[src/rtl/tile_addr_gen_pkg.sv]
// Shared definitions for the tile address generator: FSM encoding and the
// tile element count derived from the three loop bounds.
package tile_addr_gen_pkg;

  typedef enum logic [1:0] {
    ST_IDLE  = 2'd0,
    ST_RUN   = 2'd1,
    ST_DRAIN = 2'd2
  } state_e;

  function automatic int unsigned calc_total(input int unsigned n0,
                                             input int unsigned n1,
                                             input int unsigned n2);
    return n0 * n1 * n2;
  endfunction

endpackage

[src/rtl/tile_addr_fifo.sv]
// Synchronous show-ahead FIFO: the head entry is visible on rdata_o whenever
// the FIFO is non-empty, and reads as zero when empty.
module tile_addr_fifo #(
  parameter int unsigned WIDTH = 16,
  parameter int unsigned DEPTH = 8
) (
  input  logic                     clk,
  input  logic                     rst,
  input  logic                     push_i,
  input  logic [WIDTH-1:0]         wdata_i,
  input  logic                     pop_i,
  output logic [WIDTH-1:0]         rdata_o,
  output logic [$clog2(DEPTH):0]   count_o,
  output logic                     full_o,
  output logic                     empty_o
);

  localparam int unsigned PW = $clog2(DEPTH);

  logic [WIDTH-1:0] mem_q [DEPTH];
  logic [PW-1:0]    wptr_q, rptr_q;
  logic [PW:0]      count_q;
  logic             do_push, do_pop;

  assign empty_o = (count_q == '0);
  assign full_o  = (count_q == (PW+1)'(DEPTH));
  assign count_o = count_q;

  // A push into a full FIFO is legal only when the head leaves in the same cycle.
  assign do_pop  = pop_i && !empty_o;
  assign do_push = push_i && (!full_o || do_pop);

  assign rdata_o = empty_o ? '0 : mem_q[rptr_q];

  // NOTE: sequential state uses <= so every register sees pre-edge values,
  // independent of the order in which processes are evaluated.
  always_ff @(posedge clk or posedge rst) begin
    if (rst) begin
      wptr_q  <= '0;
      rptr_q  <= '0;
      count_q <= '0;
    end else begin
      if (do_push) wptr_q <= wptr_q + PW'(1);
      if (do_pop)  rptr_q <= rptr_q + PW'(1);
      count_q <= count_q + (PW+1)'(do_push) - (PW+1)'(do_pop);
    end
  end

  // NOTE: the storage array has no reset; occupancy is tracked by the pointers
  // and count, and an empty FIFO never exposes stale entries.
  always_ff @(posedge clk) begin
    if (do_push) mem_q[wptr_q] <= wdata_i;
  end

endmodule

[src/rtl/tile_addr_gen.sv]
// Tile address generator: paces the upstream nested counter, maps each valid
// (cnt2, cnt1, cnt0) tuple to base + cnt2*stride2 + cnt1*stride1 + cnt0.
module tile_addr_gen
  import tile_addr_gen_pkg::*;
#(
  parameter int unsigned CW         = 16,
  parameter int unsigned AW         = 16,
  parameter int unsigned N0_MAX     = 4,
  parameter int unsigned N1_MAX     = 2,
  parameter int unsigned N2_MAX     = 2,
  parameter int unsigned FIFO_DEPTH = 8
) (
  input  logic          clk,
  input  logic          rst,
  input  logic          start,
  input  logic [AW-1:0] base_addr,
  input  logic [AW-1:0] stride1,
  input  logic [AW-1:0] stride2,
  output logic          cnt_ena,
  input  logic [CW-1:0] cnt0,
  input  logic [CW-1:0] cnt1,
  input  logic [CW-1:0] cnt2,
  output logic [AW-1:0] addr_out,
  output logic          addr_valid,
  input  logic          addr_ready,
  output logic          busy,
  output logic          done
);

  localparam int unsigned TOTAL = calc_total(N0_MAX, N1_MAX, N2_MAX);
  localparam int unsigned CNTW  = $clog2(FIFO_DEPTH) + 1;

  state_e          state_q, state_d;
  logic [AW-1:0]   base_q, stride1_q, stride2_q;
  logic [31:0]     vcnt_q, vcnt_d;
  logic            cnt_ena_q, cnt_ena_d;
  logic            busy_q, done_q, done_d, start_ok;

  logic            pend_q, p2_vld_q, p3_vld_q;
  logic [AW-1:0]   prod2_q, prod1_q, c0_q, sum_q;
  logic            tuple_ok, accept;
  logic [1:0]      inflight, inflight_d;

  logic [CNTW-1:0] fifo_count, fifo_count_d;
  logic            fifo_empty, fifo_pop, unused_fifo_full;

  tile_addr_fifo #(
    .WIDTH (AW),
    .DEPTH (FIFO_DEPTH)
  ) u_fifo (
    .clk     (clk),
    .rst     (rst),
    .push_i  (p3_vld_q),
    .wdata_i (sum_q),
    .pop_i   (fifo_pop),
    .rdata_o (addr_out),
    .count_o (fifo_count),
    .full_o  (unused_fifo_full),
    .empty_o (fifo_empty)
  );

  assign addr_valid = !fifo_empty;
  assign fifo_pop   = addr_valid && addr_ready;
  assign cnt_ena    = cnt_ena_q;
  assign busy       = busy_q;
  assign done       = done_q;

  always_comb begin
    // NOTE: every variable written here gets a default first, so no branch
    // can leave one unassigned and infer a latch.
    tuple_ok = (cnt0 < CW'(N0_MAX)) && (cnt1 < CW'(N1_MAX)) && (cnt2 < CW'(N2_MAX));
    accept   = pend_q && tuple_ok;

    inflight     = 2'(pend_q) + 2'(p2_vld_q) + 2'(p3_vld_q);
    inflight_d   = 2'(cnt_ena_q) + 2'(accept) + 2'(p2_vld_q);
    fifo_count_d = fifo_count + CNTW'(p3_vld_q) - CNTW'(fifo_pop);

    state_d  = state_q;
    vcnt_d   = vcnt_q + 32'(accept);
    done_d   = 1'b0;
    start_ok = 1'b0;

    unique case (state_q)
      ST_IDLE: begin
        if (start) begin
          state_d  = ST_RUN;
          vcnt_d   = '0;
          start_ok = 1'b1;
        end
      end
      ST_RUN: begin
        if (vcnt_q == TOTAL) state_d = ST_DRAIN;
      end
      ST_DRAIN: begin
        if (inflight == 2'd0 && fifo_empty) begin
          state_d = ST_IDLE;
          done_d  = 1'b1;
        end
      end
      default: state_d = ST_IDLE;
    endcase

    // cnt_ena is registered, so the credit rule is evaluated on next-cycle
    // occupancy; the pulse then lands exactly when the rule holds.
    cnt_ena_d = (state_d == ST_RUN)
             && ((32'(inflight_d) + 32'(fifo_count_d)) < FIFO_DEPTH)
             && ((vcnt_d + 32'(inflight_d)) < TOTAL);
  end

  always_ff @(posedge clk or posedge rst) begin
    if (rst) begin
      state_q   <= ST_IDLE;
      vcnt_q    <= '0;
      cnt_ena_q <= 1'b0;
      busy_q    <= 1'b0;
      done_q    <= 1'b0;
      pend_q    <= 1'b0;
      p2_vld_q  <= 1'b0;
      p3_vld_q  <= 1'b0;
    end else begin
      state_q   <= state_d;
      vcnt_q    <= vcnt_d;
      cnt_ena_q <= cnt_ena_d;
      busy_q    <= (state_d != ST_IDLE);
      done_q    <= done_d;
      pend_q    <= cnt_ena_q;
      p2_vld_q  <= accept;
      p3_vld_q  <= p2_vld_q;
    end
  end

  always_ff @(posedge clk or posedge rst) begin
    if (rst) begin
      base_q    <= '0;
      stride1_q <= '0;
      stride2_q <= '0;
      prod2_q   <= '0;
      prod1_q   <= '0;
      c0_q      <= '0;
      sum_q     <= '0;
    end else begin
      if (start_ok) begin
        base_q    <= base_addr;
        stride1_q <= stride1;
        stride2_q <= stride2;
      end
      // Products and the final sum wrap mod 2^AW by construction.
      if (accept) begin
        prod2_q <= AW'(cnt2) * stride2_q;
        prod1_q <= AW'(cnt1) * stride1_q;
        c0_q    <= AW'(cnt0);
      end
      if (p2_vld_q) sum_q <= base_q + prod2_q + prod1_q + c0_q;
    end
  end

endmodule
[config.mk]
export PLATFORM = ihp-sg13g2
export DESIGN_NAME = tile_addr_gen
export DESIGN_NICKNAME = d
export VERILOG_FILES = /design/src/rtl/tile_addr_gen_pkg.sv /design/src/rtl/tile_addr_fifo.sv /design/src/rtl/tile_addr_gen.sv
export SDC_FILE = /design/constraint.sdc
export NUM_CORES = 1
export LEC_CHECK = 0
export ABC_AREA = 1
export BUFFER_PORTS_ARGS = -buffer_cell sg13g2_buf_4
export CAP_MARGIN = 20
export CORE_ASPECT_RATIO = 0.8
export CORE_MARGIN = 20
export CORE_UTILIZATION = 50
export CTS_BUF_LIST = sg13g2_buf_16
export DETAILED_ROUTE_END_ITERATION = 10
export PLACE_DENSITY = 0.68
export SKIP_LAST_GASP = 1
export SLEW_MARGIN = 20
export SYNTH_ARGS = -nofsm -noshare
export SYNTH_HDL_FRONTEND = slang
export SYNTH_SLANG_ARGS = --single-unit
[constraint.sdc]
create_clock -name clk -period 3.7 [get_ports clk]
set_clock_uncertainty 0.1 [all_clocks]
set_input_delay 0.185 -clock clk [delete_from_list [all_inputs] [get_ports clk]]
set_output_delay 0.185 -clock clk [all_outputs]
set_load 0.01 [all_outputs]
==> results.py <==
metrics = {
    "power_and_ir_drop": {
        "combPwrFrac_pct": 13.3,
        "ir_drop_v": 0.00516,
        "power_density_nw_per_um2": 172,
        "switchingPower_mw": 1.64,
        "leakage_nw": 2570,
        "switching_share_pct": 19.8,
        "power_frac_seq_pct": 51.6,
        "p_int_mw": 6.64,
        "clock_power_share_pct": 35.1,
    },
    "cells_and_area": {
        "multi_input_area_um2": 25000,
        "area_delta_synth_final_pct": 10.9,
        "antennaDiodeCount": 0,
        "final_nets": 3859,
        "drive_gt1_share_pct": 7.07,
        "design_area_um2": 48100,
        "seqCellArea_um2": 14200,
        "fill_cells": 4944,
        "layout_common_cells": "nand2_1 (750), inv_1 (352), dfrbpq_1 (290)",
        "layout_commonest_cell": "nand2_1",
    },
    "place": {
        "place_congestion": 0.484,
        "pre_cts_slack_ps": 220,
        "dpl_cell_area_um2": 45100,
        "io_buffers": 119,
        "dp_hpwl_mm": 66.7,
    },
    "sta": {
        "final-max-slew-violation-count": 0,
        "rsz0062_at_grt": "no",
        "setup_viol": 0,
        "tightest_slew_ps": 357,
        "fin_ws_ps": 344,
        "fin_crit_sh_pct": 90.7,
        "slew_headroom_pct": 85.8,
        "hold_viol_final": 0,
        "drv_fanout": 0,
        "setup_tns_ps": 0,
        "layout_min_cycle_time_ps": 3360,
        "timing.fmax_ghz": 0.298,
    },
    "clock_tree": {
        "cts_root_buffer": "buf_16",
        "cts_tree": "done",
        "insertion_delay_ps": 290,
        "htree_num_levels": 3,
        "cts_buffers": 46,
        "ctsResizeCount": 0,
        "clk_pin_slew_worst_paths_ps": 30,
        "clock_sinks": 290,
        "clockBufferDepth": 3,
    },
    "critical_path": {
        "crit_required_ps": 3740,
        "cp_max_fo": 5,
        "path_buf_inv": 3,
        "crit_slowest_cell": "nand3_1",
        "crit_type": "reg2reg",
        "slowest_delay_ps": 190,
        "cpMostUsedCell": "nor2_2",
        "cpLargestDelayFamily": "simple AND/OR/NAND/NOR gates",
        "arrival_ps": 3400,
        "end_kind": "flop",
        "crit_path_start_kind": "flop",
    },
    "drt": {
        "num_vias": 21100,
        "metal4_length_mm": 1.56,
        "ant_nets": 0,
        "drcViolationCount": 0,
        "route.metal3.wl_mm": 38.7,
        "first_pass_iters": 5,
        "drtIter0Drc": 944,
        "vias_per_cell": 5.62,
        "wire_per_inst_um": 22.1,
        "finalWirelength_mm": 83.1,
        "metal2_length_mm": 42.9,
    },
    "logic_synthesis": {
        "synth_area_um2": 43400,
        "yosysWarnings": 1,
        "ys_seq_area_share_pct": 32.7,
        "syn_inst": 3437,
        "syn_avg_cell_area_um2": 12.6,
        "synth_seq_cells": 290,
        "ys_types": 40,
    },
    "hold_path": {
        "min_path_type": "in2reg",
    },
    "global_route": {
        "grt_pass1_vias": 21700,
        "grt_max_degree": 9,
        "grt_pass1_wl_mm": 133,
        "antenna_found_initial": 0,
        "grt_overflow": 0,
        "track_usage_pct": 9.58,
    },
    "die": {
        "coreArea_um2": 85800,
        "pin_count": 120,
        "chipHeight_um": 304,
        "num_tap_cells": 0,
        "initial_core_util_pct": 50.6,
        "num_rows": 69,
        "dieArea_um2": 112000,
        "dieWidth_um": 369,
    },
    "run_status": {
        "outcome": "finished clean",
    },
    "run": {
        "cap_violations": 0,
    },
}
-- final cells by class --
type / count / share of cell area [%]
inverter: 363 / 4.17
tie: 128 / 1.93
clock buffer: 49 / 4.62
multi-input combinational: 2588 / 51.9
clock inverter: 2 / 0.0377
timing repair buffer: 342 / 7.86
sequential: 290 / 29.5
-- per-layer routing --
| metal | part of all wire, % | up-vias | global-route usage (%) |
|---|---|---|---|
| Metal2 | 52 | 9352 | 22.2 |
| Metal3 | 47 | 256 | 16.6 |
| Metal4 | 1.9 | 2 | 0.0374 |
| Metal1 | - | 11500 | - |
| Metal5 | 0.0084 | - | 0 |
-- synthesized netlist by cell type (all sizes together) --
library cell	number	area, um2
and2	39	356
mux2	35	639
buf	195	2200
nor3	29	350
nor2b	66	613
nor4	34	425
and4	1	14.5
or4	1	14.5
inv	363	2010
a21oi	217	1970
or2	8	74.4
tiehi	1	7.26
nand2	790	5880
and3	21	267
nor2	272	2020
xor2	184	2670
nand3	224	2030
dfrbpq	290	14200
nand3b	14	178
a21o	12	152
xnor2	258	3740
nand4	8	87.1
nand2b	148	1370
a22oi	34	369
o21ai	193	1750
-- path summary, 6_finish.rpt --
| kind | depth (start not counted) | start | slack [ps] | end |
|---|---|---|---|---|
| worst max-delay path | 28 | pend_q | 340 | cnt_ena |
| max in group asynchronous | 6 | rst | 2310 | stride1_q[5] |
| min in group asynchronous | 2 | rst | 200 | u_fifo.wptr_q[2] |
| worst min-delay path | 3 | base_addr[2] | 50 | base_q[2] |
| worst max register to register | 28 | pend_q | 340 | cnt_ena |
| worst min register to register | 2 | u_fifo.mem_q[4][7] | 190 | u_fifo.mem_q[4][7] |
-- registers in the layout, indices dropped and copies added, names as in the netlist, 16 cells and up --
name	count
vcnt_q	32
sum_q	16
prod1_q	16
prod2_q	16
base_q	16
c0_q	16
stride1_q	16
u_fifo.mem_q	128
stride2_q	16
-- what timing repair did --
| item | CTS | global route |
|---|---|---|
| hold endpoints to repair | 48 | 0 |
| setup buffers | 0 | 0 |
| hold buffers | 48 | 0 |
-- power by group through the flow --
stage	logic [mW]	clock network (mW)	registers, mW
CTS	1.11	2.94	4.27
finish	1.10	2.91	4.27
global route	1.23	3.05	4.27
global placement	1.06	0	4.30
floorplan	0.646	0	4.30
detailed placement	1.07	0	4.30
-- logic make-up (layout without fill, tap and decap cells) --
kind of cell / Yosys count / after routing / share of synthesized area, %
flip-flops: 290 / 290 / 32.7
AO/OA/AOI/OAI: 456 / 456 / 9.77
XOR/XNOR: 442 / 442 / 14.8
buffers and inverters: 558 / 756 / 9.70
multiplexers: 35 / 35 / 1.47
other: 1 / 128 / 0.0167
AND/OR/NAND/NOR: 1655 / 1655 / 31.5
-- per-stage QoR --
stage          instances  power [mW]  util (%)  hold WS [ps]
6_report            3762        8.28      56.1          50.2
5_1_grt             3762        8.55      56.1          43.7
4_1_cts             3762        8.31      56.1          3.65
3_5_place_dp        3663        5.37      52.6           179
3_3_place_gp        3663        5.36      52.6           176
2_1_floorplan       3564        4.95         -          91.1
-- worst reg2reg max path, delay by kind of cell, from the launching register on --
kind                   cells  stage delay, ps
AND/OR/NAND/NOR           24            2610
buffers and inverters      3             220
XOR/XNOR                   1             140
flip-flops                 1             170
Power figures use the tool's default switching activity.
